File: config.mk
export PLATFORM = asap7
export DESIGN_NAME = rr_arbiter3
export DESIGN_NICKNAME = d
export VERILOG_FILES = /design/src/rtl/rr_arbiter3.sv
export SDC_FILE = /design/constraint.sdc
export NUM_CORES = 1
export LEC_CHECK = 0
export ABC_AREA = 0
export BUFFER_PORTS_ARGS = -buffer_cell BUFx4_ASAP7_75t_R
export CAP_MARGIN = 10
export CORE_MARGIN = 1.5
export CORE_UTILIZATION = 40
export CORNER = WC
export CTS_CLUSTER_SIZE = 14
export DETAILED_ROUTE_END_ITERATION = 10
export SYNTH_ARGS = -nofsm -noshare
export SYNTH_HDL_FRONTEND = slang
export SYNTH_SLANG_ARGS = --single-unit
File: constraint.sdc
# times in ps, capacitances in fF
create_clock -name clk -period 440 [get_ports clk]
set_clock_uncertainty 20 [all_clocks]
set_input_delay 44 -clock clk [delete_from_list [all_inputs] [get_ports clk]]
set_output_delay 44 -clock clk [all_outputs]
set_load 5 [all_outputs]
File: src/rtl/rr_arbiter3.sv
`default_nettype none
// ============================================================================
//  Module   : rr_arbiter3
//  Purpose  : Three-requester round-robin arbiter with registered one-hot
//             grant, per-ownership hold timeout and a mandatory dead cycle
//             between owners.
//  Ports    : clk     - rising-edge clock
//             rst_n   - asynchronous active-low reset
//             REQ     - request lines, REQ[i] held high while i wants access
//             GNT     - registered one-hot grant, or 3'b000
//             OWNER   - index of granted requester, 2'b11 when none
//             ANY     - combinational OR of REQ
//             TIMEOUT - one-cycle pulse during the gap after a forced revoke
//  Revision : 1.0 - initial release
// ============================================================================
module rr_arbiter3 #(
    parameter int MAX_HOLD = 8,   // 0 disables the hold timeout
    parameter int CNT_W    = 4    // must satisfy 2**CNT_W > MAX_HOLD
) (
    input  logic       clk,
    input  logic       rst_n,
    input  logic [2:0] REQ,
    output logic [2:0] GNT,
    output logic [1:0] OWNER,
    output logic       ANY,
    output logic       TIMEOUT
);

    localparam logic [1:0] c_st_idle  = 2'd0;
    localparam logic [1:0] c_st_grant = 2'd1;
    localparam logic [1:0] c_st_gap   = 2'd2;

    localparam logic [1:0] c_no_owner = 2'b11;
    localparam bit         c_tmo_en   = (MAX_HOLD != 0);
    // Count value seen in the last permitted GRANT cycle; unused when the
    // timeout is disabled.
    localparam logic [CNT_W-1:0] c_hold_last =
        CNT_W'((MAX_HOLD == 0) ? 0 : MAX_HOLD - 1);

    logic [1:0]       r_state;
    logic [1:0]       r_ptr;
    logic [1:0]       r_owner;
    logic [2:0]       r_gnt;
    logic             r_timeout;
    logic [CNT_W-1:0] r_cnt;

    logic [1:0]       w_winner;
    logic [2:0]       w_winner_onehot;
    logic             w_any;
    logic             w_owner_req;
    logic [1:0]       w_ptr_next;
    logic             w_hold_expired;

    assign w_any = |REQ;

    // Search order ptr, ptr+1, ptr+2 (mod 3). The result is only used when
    // at least one request is present.
    always_comb begin
        w_winner = 2'd0;
        case (r_ptr)
            2'd1: begin
                if (REQ[1])      w_winner = 2'd1;
                else if (REQ[2]) w_winner = 2'd2;
                else             w_winner = 2'd0;
            end
            2'd2: begin
                if (REQ[2])      w_winner = 2'd2;
                else if (REQ[0]) w_winner = 2'd0;
                else             w_winner = 2'd1;
            end
            default: begin
                if (REQ[0])      w_winner = 2'd0;
                else if (REQ[1]) w_winner = 2'd1;
                else             w_winner = 2'd2;
            end
        endcase
    end

    assign w_winner_onehot = 3'(3'b001 << w_winner);

    // Explicit mux keeps the 2'b11 "no owner" code from indexing past REQ.
    always_comb begin
        w_owner_req = 1'b0;
        case (r_owner)
            2'd0:    w_owner_req = REQ[0];
            2'd1:    w_owner_req = REQ[1];
            2'd2:    w_owner_req = REQ[2];
            default: w_owner_req = 1'b0;
        endcase
    end

    assign w_ptr_next     = (r_owner == 2'd2) ? 2'd0 : r_owner + 2'd1;
    assign w_hold_expired = c_tmo_en && (r_cnt == c_hold_last);

    always_ff @(posedge clk or negedge rst_n) begin
        if (!rst_n) begin
            r_state   <= c_st_idle;
            r_ptr     <= 2'd0;
            r_owner   <= c_no_owner;
            r_gnt     <= 3'b000;
            r_timeout <= 1'b0;
            r_cnt     <= '0;
        end else begin
            case (r_state)
                c_st_idle: begin
                    r_timeout <= 1'b0;
                    if (w_any) begin
                        r_state <= c_st_grant;
                        r_owner <= w_winner;
                        r_gnt   <= w_winner_onehot;
                        r_cnt   <= '0;
                    end
                end

                c_st_grant: begin
                    // A release on the timeout edge wins, so TIMEOUT only
                    // flags a genuinely forced revoke.
                    if (!w_owner_req || w_hold_expired) begin
                        r_state   <= c_st_gap;
                        r_ptr     <= w_ptr_next;
                        r_owner   <= c_no_owner;
                        r_gnt     <= 3'b000;
                        r_timeout <= w_owner_req;
                        r_cnt     <= '0;
                    end else begin
                        r_cnt <= r_cnt + CNT_W'(1);
                    end
                end

                c_st_gap: begin
                    r_timeout <= 1'b0;
                    if (w_any) begin
                        r_state <= c_st_grant;
                        r_owner <= w_winner;
                        r_gnt   <= w_winner_onehot;
                        r_cnt   <= '0;
                    end else begin
                        r_state <= c_st_idle;
                    end
                end

                default: begin
                    r_state   <= c_st_idle;
                    r_owner   <= c_no_owner;
                    r_gnt     <= 3'b000;
                    r_timeout <= 1'b0;
                    r_cnt     <= '0;
                end
            endcase
        end
    end

    assign GNT     = r_gnt;
    assign OWNER   = r_owner;
    assign ANY     = w_any;
    assign TIMEOUT = r_timeout;

endmodule
`default_nettype wire

==> results of run 1 <==
==> layer usage <==
metal  global-route usage  share of wire
M5                 0.0137          0.028
M2                 0.0872           0.40
M7                      0              0
M4                 0.0141          0.079
M3                 0.0690           0.49
M6                      0              0
==> cells in the mapped netlist, drive strengths merged <==
library cell and n:
AOI21 3, OAI21 2, AO221 2, AOI22 1
NOR2 4, AND3 2, NAND2 4, AO22 1
OR2 3, AO21 8, AO32 5, TIEHI 1
DFFASRHQN 14, OA211 1, OR3 4, BUF 8
INV 15, OA21 5, OAI22 2, AND2 5
XNOR2 1
==> path summary, 6_finish.rpt <==
kind	start	endpoint	slack, ps	cells after the start
worst max register to register	OWNER[0]$_DFFE_PN1P_	OWNER[0]$_DFFE_PN1P_	27	5
worst min-delay path	REQ[1]	OWNER[0]$_DFFE_PN1P_	10	3
max in group asynchronous	rst_n	OWNER[1]$_DFFE_PN1P_	320	3
min in group asynchronous	rst_n	r_cnt[1]$_DFFE_PN0P_	15	3
worst max-delay path	OWNER[0]$_DFFE_PN1P_	OWNER[0]$_DFFE_PN1P_	27	5
worst min register to register	GNT[1]$_DFFE_PN0P_	GNT[1]$_DFFE_PN0P_	62	1
==> cells by family after synthesis <==
| group | share of synthesized area |
|---|---|
| AND/OR/NAND/NOR | 0.167 |
| flip-flops | 0.427 |
| XOR/XNOR | 0.0129 |
| AO/OA/AOI/OAI | 0.271 |
| buffers and inverters | 0.119 |
| other | 0.00352 |
==> layout make-up <==
class / count / area (sq um)
fillers: 158 / 14.5
multi-input cells: 53 / 5.60
flip-flops and latches: 14 / 5.31
repair buffers: 16 / 1.49
well taps: 40 / 1.17
inverters: 15 / 0.714
tie cells: 14 / 0.612
clock buffers: 4 / 0.394
==> state kept, by name, summed over array words and instances (netlist names) <==
name / cells
GNT: 3
OWNER: 2
TIMEOUT: 1
r_cnt: 4
r_ptr: 2
r_state: 2
==> power by group <==
part / leakage [nW] / internal, mW / switching, mW
registers: 30.3 / 0.0389 / 0.0103
clock network: 6.13 / 0.0114 / 0.00957
logic: 111 / 0.0375 / 0.0407
total: 147 / 0.0878 / 0.0606
==> worst max-delay path, cell delays in order, from the launching register on <==
cell	delay [ps]
DFFASRHQNx1	128
AND2x4	49
AO21x1	36
AO32x1	69
AO21x2	57
AOI22x1	22
==> repair_timing <==
item,CTS,global route
hold buffers,2,0
endpoints found under the hold margin,14,0
gates resized for setup,0,0
==> metrics by stage <==
stage | hold WS, ps | setup slack [ps] | power [mW] | util
2_1_floorplan | -18.8 | 13.6 | 0.114 | -
3_3_place_gp | 35.8 | 35.7 | 0.128 | 0.496
6_report | 9.55 | 26.5 | 0.149 | 0.514
5_1_grt | 9.25 | 17.8 | 0.155 | 0.514
3_5_place_dp | 36.8 | 32.5 | 0.129 | 0.496
4_1_cts | 7.01 | 28.6 | 0.150 | 0.514
==> run_results.csv, run 1 <==
group,metric,value,unit
status,status,"finished, final reports clean",
place,place_area,14.7,sq um
layout,fin_area,15.3,sq um
synthesis,ys_ff_latch,14,
critical_path,crit_type,"flip-flop to flip-flop",
synthesis,ys_top_cells_by_area,"DFFASRHQNx1 (43%), AO21x1 (4.9%), AO32x1 (4.7%)",
timing,layout_min_cycle_time,413,ps
place,port_buffers,11,
route,drt_pre_antenna_iters,3,
timing,relSlewSlack,0.686,
power,p_per_area,9720,nW/um^2
critical_path,arrival,426,ps
timing,rsz0062_at_grt,"no",
timing,slew_violations,0,
clocking,clock-sinks,14,
die,core,29.7,sq um
timing,worst_pin_slew,101,ps
synthesis,postSynthCellCount,91,
clocking,clk_pin_slew,39,ps
route,m4_length,17,microns
place,gp_congestion,0.468,
layout,layout_common_cells,"DFFASRHQNx1 (14), TIEHIx1 (14), INVx1 (12), BUFx4 (11), BUFx2 (8)",
timing,min_period_over_period,0.940,
die,die_h,8.57,microns
clocking,cts_setup_buffers,0,
global_routing,grt_max_degree,15,
global_routing,grt_pass1_vias,823,
timing,setup_viol,0,
timing,tns,0,ps
die,die_x,8.57,microns
route,wirelength,215,microns
global_routing,track_usage,0.0376,
die,num_rows,20,
route,ant_nets,0,
layout,layout.nets,122,
synthesis,synth_top_area_cell,"DFFASRHQNx1",
layout,area_growth,23.0,%
die,start_util,0.418,
clocking,cts_tree,"done",
route,routedLengthm2,86,microns
layout,drive_above_1_share,0.336,
route,route.m3.wl,105,microns
global_routing,grt_pass1_wl,376,microns
synthesis,netlist_area,12.4,sq um
synthesis,ys_types,28,
critical_path,endpoint_kind,"flip-flop",
route,drtIter0Drc,50,
clocking,htree_levels,1,
place,dp.cells,150,
place,dpl.hpwl,172,microns
synthesis,ys_warn_count,1,
flow_run,cap_violations,0,
route,routed_via_density,5.52,
route,wl_per_cell,1.38,microns
clocking,insertion_delay,63,ps
power,peakVddDrop,5.37,mV
die,ios,12,
layout,antenna_cells,0,
power,p_leak,147,nW
min_path,hp-class,"input pin to flip-flop",
critical_path,worstPathMaxFanout,7,
route,drc_errors,0,
clocking,clock_path_buffers,2,
layout,fin_cells,156,
synthesis,synth.top_cell.area_share,0.427,
timing,hold_violations,0,
critical_path,start_kind,"flip-flop",
global_routing,grt_overflow,0,
die,die-area,73.5,sq um
clocking,clockRootBuffer,"BUFx2",
timing,timing.fmax,2420,MHz
critical_path,crit_required,452,ps
synthesis,syn_area_per_cell,0.137,sq um
synthesis,synth-seq-area-share,0.427,
route,vias,861,
clocking,cts_buffers,3,
Note: power is estimated with default switching activity, not from simulation.
==> run 2, diff against run 1 <==
- CTS_BUF_LIST: unset -> BUFx16f_ASAP7_75t_R
- GPL_TIMING_DRIVEN: unset -> 0
==> run 2 against run 1 <==
Compared with the run above: hold slack got worse by 3.1 ps; clock power increased by 130%; routed wire length fell by 6.5%; worst setup slack worse by 16 ps; flip-flop and latch count unchanged; highest routed layer unchanged; total power is 20% higher; global-route usage down 0.31 points; die area unchanged; via count down 0.58%; critical path type unchanged; non-clock buffer count grew 4.
==> run_results.csv, run 2 (same netlist as run 1, synthesis figures left out) <==
group,metric,value,unit
timing,timing.fmax,2330,MHz
critical_path,worstPathMaxFanout,7,
layout,area_growth,31.2,%
power,p_sw,0.0625,mW
timing,layout_min_cycle_time,430,ps
die,start_util,0.418,
layout,fin_area,16.3,sq um
power,power,0.178,mW
power,p_int,0.116,mW
power,power_switching_share,0.350,
layout,seqCellArea,5.31,sq um
place,place_area,15.2,sq um
critical_path,crit_required,462,ps
die,num_rows,20,
route,wirelength,201,microns
place,pre_cts_slack,1.77,ps
critical_path,crit_family,"compound AO/OA/AOI/OAI gates",
route,routed_via_density,5.38,
timing,slew_violations,0,
timing,setup_viol,0,
route,drtIter0Drc,16,
place,gp_congestion,0.484,
route,drt_pre_antenna_iters,2,
die,ios,12,
critical_path,worstPathCellList,"AND2x4 > AO21x1 > AO32x1 > BUFx6f > AO21x2 > AO32x1 > BUFx3",
power,p_per_area,10900,nW/um^2
critical_path,rrSetupSlack,10,ps
die,die_h,8.57,microns
layout,layout_common_cells,"DFFASRHQNx1 (14), TIEHIx1 (14), INVx1 (11), BUFx4 (10), AO21x1 (7)",
route,vias,856,
layout,layout.nets,126,
layout,drive_above_1_share,0.361,
status,status,"finished, final reports clean",
critical_path,crit_path_frequent_cell,"AO32x1",
clocking,clock-sinks,14,
global_routing,grt_overflow,0,
power,p_clk_frac,0.271,
die,die-area,73.5,sq um
critical_path,crit_start,"OWNER[0]$_DFFE_PN1P_",
layout,antenna_cells,0,
timing,tns,0,ps
timing,setup_ws,10.4,ps
clocking,clock_path_buffers,2,
critical_path,endpoint_kind,"flip-flop",
place,dpl.hpwl,161,microns
timing,hold_violations,0,
route,ant_nets,0,
critical_path,max_stage_delay,116,ps
layout,largest_reg_flops,4,
critical_path,arrival,452,ps
critical_path,worst-path-buf-inv,2,
timing,rsz0062_at_grt,"no",
layout,n_fill_cell,153,
critical_path,rr_endpoint,"GNT[2]$_DFFE_PN0P_",
min_path,hp-class,"input pin to asynchronous set/reset pin",
flow_run,cap_violations,0,
critical_path,crit_type,"flip-flop to flip-flop",
critical_path,r2r_start,"OWNER[0]$_DFFE_PN1P_",
die,core,29.7,sq um
place,port_buffers,10,
critical_path,worst-r2r-cell-count,7,
clocking,clockRootBuffer,"BUFx16f",
clocking,cts_buffers,3,
global_routing,track_usage,0.0345,
global_routing,grt_pass1_vias,768,
layout,fin_util,0.548,
layout,multiInputGateArea,5.60,sq um
layout,fin_cells,159,
power,combPwrFrac,0.435,
global_routing,grt_pass1_wl,339,microns
timing,worst_pin_slew,98.3,ps
global_routing,grt_max_degree,15,
clocking,htree_levels,1,
layout,top_register,"r_cnt",
timing,whs,6.40,ps
clocking,cts_tree,"done",
critical_path,start_kind,"flip-flop",
timing,relSlewSlack,0.693,
route,wl_per_cell,1.26,microns
power,p_leak,178,nW
die,die_x,8.57,microns
place,dp.cells,154,
clocking,clk_pin_slew,12,ps
route,drc_errors,0,
critical_path,slowest_stage,"DFFASRHQNx1",
clocking,insertion_delay,49,ps
power,peakVddDrop,7.40,mV
timing,min_period_over_period,0.976,
power,power_frac_seq,0.293,
critical_path,cp_num_cells,7,
==> run 2: changes by cell type in the layout (fill, tap and decap cells not counted) <==
cell / before / now
BUFx6f: 0 / 2
BUFx16f: 0 / 3
BUFx4: 11 / 10
INVx2: 2 / 3
BUFx2: 8 / 6
BUFx8: 1 / 0
INVx1: 12 / 11
BUFx3: 0 / 2
==> run 2: layout make-up <==
| class | count | area share |
|---|---|---|
| inverter | 15 | 0.0447 |
| clock buffer | 3 | 0.0590 |
| timing repair buffer | 12 | 0.0716 |
| tie | 14 | 0.0376 |
| sequential | 14 | 0.326 |
| tap | 40 | 0.0716 |
| buffer | 8 | 0.0465 |
| multi-input combinational | 53 | 0.343 |
==> run 2: worst register-to-register path, stage delays in order, from the launching register on <==
cell,delay (ps)
DFFASRHQNx1,116
AND2x4,49
AO21x1,36
AO32x1,50
BUFx6f,32
AO21x2,45
AO32x1,48
BUFx3,27
==> run 2: timing repair <==
action | 4_1_cts | 5_1_grt
hold buffers | 1 | 0
endpoints found under the hold margin | 14 | 0
gates resized for setup | 0 | 1
setup endpoints to repair | 0 | 1
setup buffers | 0 | 1
==> run 2: power by group through the flow <==
stage	logic [mW]	registers, mW	clock network [mW]
floorplan	0.0632	0.0506	0
global placement	0.0765	0.0523	0
detailed placement	0.0769	0.0525	0
CTS	0.0772	0.0523	0.0489
global route	0.0816	0.0535	0.0497
finish	0.0777	0.0523	0.0484
==> run 2: worst max-delay path by stage <==
stage	endpoint	slack [ps]
after global placement	GNT[2]$_DFFE_PN0P_	5
after CTS	GNT[2]$_DFFE_PN0P_	0.3
after detailed placement	GNT[2]$_DFFE_PN0P_	2
after floorplan	GNT[2]$_DFFE_PN0P_	14
after global routing	GNT[2]$_DFFE_PN0P_	1
final	GNT[2]$_DFFE_PN0P_	10
==> run 2: metal layers <==
metal  GRT usage  part of all wire  wire, microns
M2        0.0766              0.45             90
M3        0.0629              0.44             89
M4        0.0135             0.060             12
M5        0.0165             0.050             10
M6             0                 0              0
M7             0                 0              0
==> run 3, diff against run 2 <==
- ABC_AREA: 0 -> 1
==> run 3 against run 2 <==
Compared with the run above: critical path depth down 1; worst setup slack improved by 59 ps; critical endpoint is now r_ptr[0]$_DFFE_PN0P_; largest cell class unchanged; die area rose by 7.0%; routed wire length rose by 4.0%; critical path type unchanged; sequential power decreased by 14%; clock power about the same; flip-flop and latch count is the same; fmax grew 16%; synthesized area rose by 11%; cell area rose by 8.1%.
==> run_results.csv, run 3 <==
group,metric,value,unit
status,status,"finished, final reports clean",
critical_path,arrival,364,ps
layout,fin_cells,170,
route,drc_errors,0,
synthesis,netlist_area,13.8,sq um
timing,timing.fmax,2700,MHz
route,drtIter0Drc,8,
layout,layout.nets,135,
synthesis,syn_area_per_cell,0.136,sq um
critical_path,worstPathCellList,"NOR2x2 > AND3x2 > INVx1 > AOI21x1 > NAND2x1 > OAI21x1",
power,p_leak,185,nW
critical_path,rr_endpoint,"r_ptr[0]$_DFFE_PN0P_",
global_routing,grt_use_m2,0.0803,
critical_path,worstPathMaxFanout,5,
timing,rsz0062_at_grt,"no",
power,p_int,0.115,mW
power,power_switching_share,0.399,
die,die_x,8.87,microns
layout,top_register,"r_cnt",
power,p_sw,0.0764,mW
timing,tns,0,ps
critical_path,start_kind,"flip-flop",
global_routing,grt_max_degree,15,
layout,drive_above_1_share,0.305,
timing,layout_min_cycle_time,370,ps
route,wl_per_cell,1.23,microns
power,combPwrFrac,0.510,
clocking,cts_buffers,3,
synthesis,ys_top_cells_by_area,"DFFASRHQNx1 (39%), NAND2x1 (8.3%), AOI21x1 (6.8%)",
global_routing,grt_pass1_wl,339,microns
layout,layout_common_cells,"DFFASRHQNx1 (14), TIEHIx1 (14), INVx1 (14), NAND2x1 (13)",
synthesis,synth-seq-area-share,0.386,
place,pre_cts_slack,65.3,ps
synthesis,ys_ff_latch,14,
die,start_util,0.416,
timing,slew_violations,0,
layout,area_growth,28.0,%
critical_path,crit_start,"r_cnt[0]$_DFFE_PN0P_",
timing,worst_pin_slew,99.3,ps
synthesis,postSynthCellCount,101,
route,vias,841,
critical_path,crit_end,"r_ptr[0]$_DFFE_PN0P_",
route,wirelength,209,microns
critical_path,slowest_stage,"DFFASRHQNx1",
global_routing,grt_overflow,0,
synthesis,synth.top_cell.area_share,0.386,
clocking,cts_tree,"done",
route,routed_via_density,4.95,
clocking,cts_hold_buf,1,
clocking,htree_levels,1,
die,die-area,78.6,sq um
synthesis,ys_types,22,
timing,min_period_over_period,0.841,
power,power_frac_seq,0.236,
clocking,ctsResizeCount,0,
critical_path,crit_required,434,ps
timing,setup_viol,0,
clocking,insertion_delay,49,ps
global_routing,grt_use_m4,0.0215,
synthesis,async_flop_share,1.00,
global_routing,track_usage,0.0346,
critical_path,endpoint_kind,"flip-flop",
place,dp.cells,166,
flow_run,cap_violations,0,
timing,relSlewSlack,0.690,
synthesis,synth_flop_cell,"DFFASRHQNx1",
critical_path,worst-r2r-cell-count,6,
synthesis,synth_top_area_cell,"DFFASRHQNx1",
timing,hold_violations,0,
layout,fin_util,0.533,
route,drt_pre_antenna_iters,2,
clocking,clock_path_buffers,2,
global_routing,use_m3,0.0604,
place,gp_congestion,0.485,
global_routing,top_usage_layer,"M2",
critical_path,max_stage_delay,115,ps
clocking,clock-sinks,14,
clocking,clockRootBuffer,"BUFx16f",
power,peakVddDrop,7.00,mV
layout,n_fill_cell,181,
die,ios,12,
critical_path,crit_type,"flip-flop to flip-flop",
global_routing,grt_pass1_vias,737,
die,core,33.1,sq um
layout,largest_reg_flops,4,
layout,antenna_cells,0,
critical_path,rrSetupSlack,70,ps
min_path,hp-class,"input pin to asynchronous set/reset pin",
clocking,cts_setup_buffers,0,
route,ant_nets,0,
place,dpl.hpwl,181,microns
die,num_rows,21,
timing,setup_ws,69.9,ps
power,p_per_area,10900,nW/um^2
power,p_clk_frac,0.254,
critical_path,r2r_start,"r_cnt[0]$_DFFE_PN0P_",
synthesis,synthTopCellsByCount,"DFFASRHQNx1 (14), INVx1 (14), NAND2x1 (13)",
place,port_buffers,10,
clocking,clk_pin_slew,12,ps
die,die_h,8.87,microns
synthesis,ys_warn_count,1,
run 3: cell count changes after synthesis, sizes merged, moves of 3 or more:
cell and change:
NOR3 +3, OR3 -4, OR2 -3, INV +4
NOR2 +10, OAI21 +6, AO21 -5, AOI21 +5
BUF -4, NAND2 +10, AO32 -5
run 3: layout make-up:
type | instances | area, sq um | area share
multi-input combinational | 63 | 6.66 | 0.378
sequential | 14 | 5.31 | 0.301
tap | 42 | 1.22 | 0.0695
timing repair buffer | 11 | 1.09 | 0.0621
inverter | 19 | 1.04 | 0.0588
clock buffer | 3 | 0.962 | 0.0546
buffer | 4 | 0.714 | 0.0406
tie | 14 | 0.612 | 0.0348
run 3: power groups by stage:
stage	logic, mW	registers, mW	clock network, mW
after global placement	0.0979	0.0453	0
after global routing	0.102	0.0457	0.0503
final	0.0976	0.0451	0.0486
after floorplan	0.0824	0.0449	0
after CTS	0.0989	0.0450	0.0488
after detailed placement	0.0986	0.0453	0
run 3: layer usage:
metal / up-vias / routed length [microns] / part of all wire
M4: 7 / 14 / 0.067
M2: 457 / 91 / 0.44
M1: 346 / - / -
M5: 0 / 5 / 0.024
M7: - / 0 / 0
M3: 31 / 99 / 0.47
M6: 0 / 0 / 0
run 3: how the worst min path moves through the flow:
stage	start	endpoint	depth (start not counted)
6_report	rst_n	r_ptr[1]$_DFFE_PN0P_	2
3_3_place_gp	rst_n	r_ptr[1]$_DFFE_PN0P_	1
5_1_grt	rst_n	r_ptr[0]$_DFFE_PN0P_	2
2_1_floorplan	rst_n	OWNER[0]$_DFFE_PN1P_	0
3_5_place_dp	rst_n	r_ptr[0]$_DFFE_PN0P_	1
4_1_cts	rst_n	r_ptr[0]$_DFFE_PN0P_	2
run 3: critical path, delay by kind of cell (launching register included):
family / cells / cell delay (ps)
flip-flops: 1 / 115
AND/OR/NAND/NOR: 3 / 106
buffers and inverters: 1 / 28
AO/OA/AOI/OAI: 2 / 65
run 3: per-stage QoR:
| stage | instance area [sq um] | power (mW) | hold slack, ps |
|---|---|---|---|
| 2_1_floorplan | 14.3 | 0.127 | -18.8 |
| 4_1_cts | 17.6 | 0.193 | 6.90 |
| 3_3_place_gp | 16.6 | 0.143 | 35.5 |
| 5_1_grt | 17.6 | 0.198 | 6.99 |
| 6_report | 17.6 | 0.191 | 5.75 |
| 3_5_place_dp | 16.6 | 0.144 | 36.1 |
run 3: logic make-up after synthesis:
family | after synthesis | synth area share
buffers and inverters | 23 | 0.127
AND/OR/NAND/NOR | 39 | 0.287
flip-flops | 14 | 0.386
XOR/XNOR | 1 | 0.0127
other | 1 | 0.00318
AO/OA/AOI/OAI | 23 | 0.184
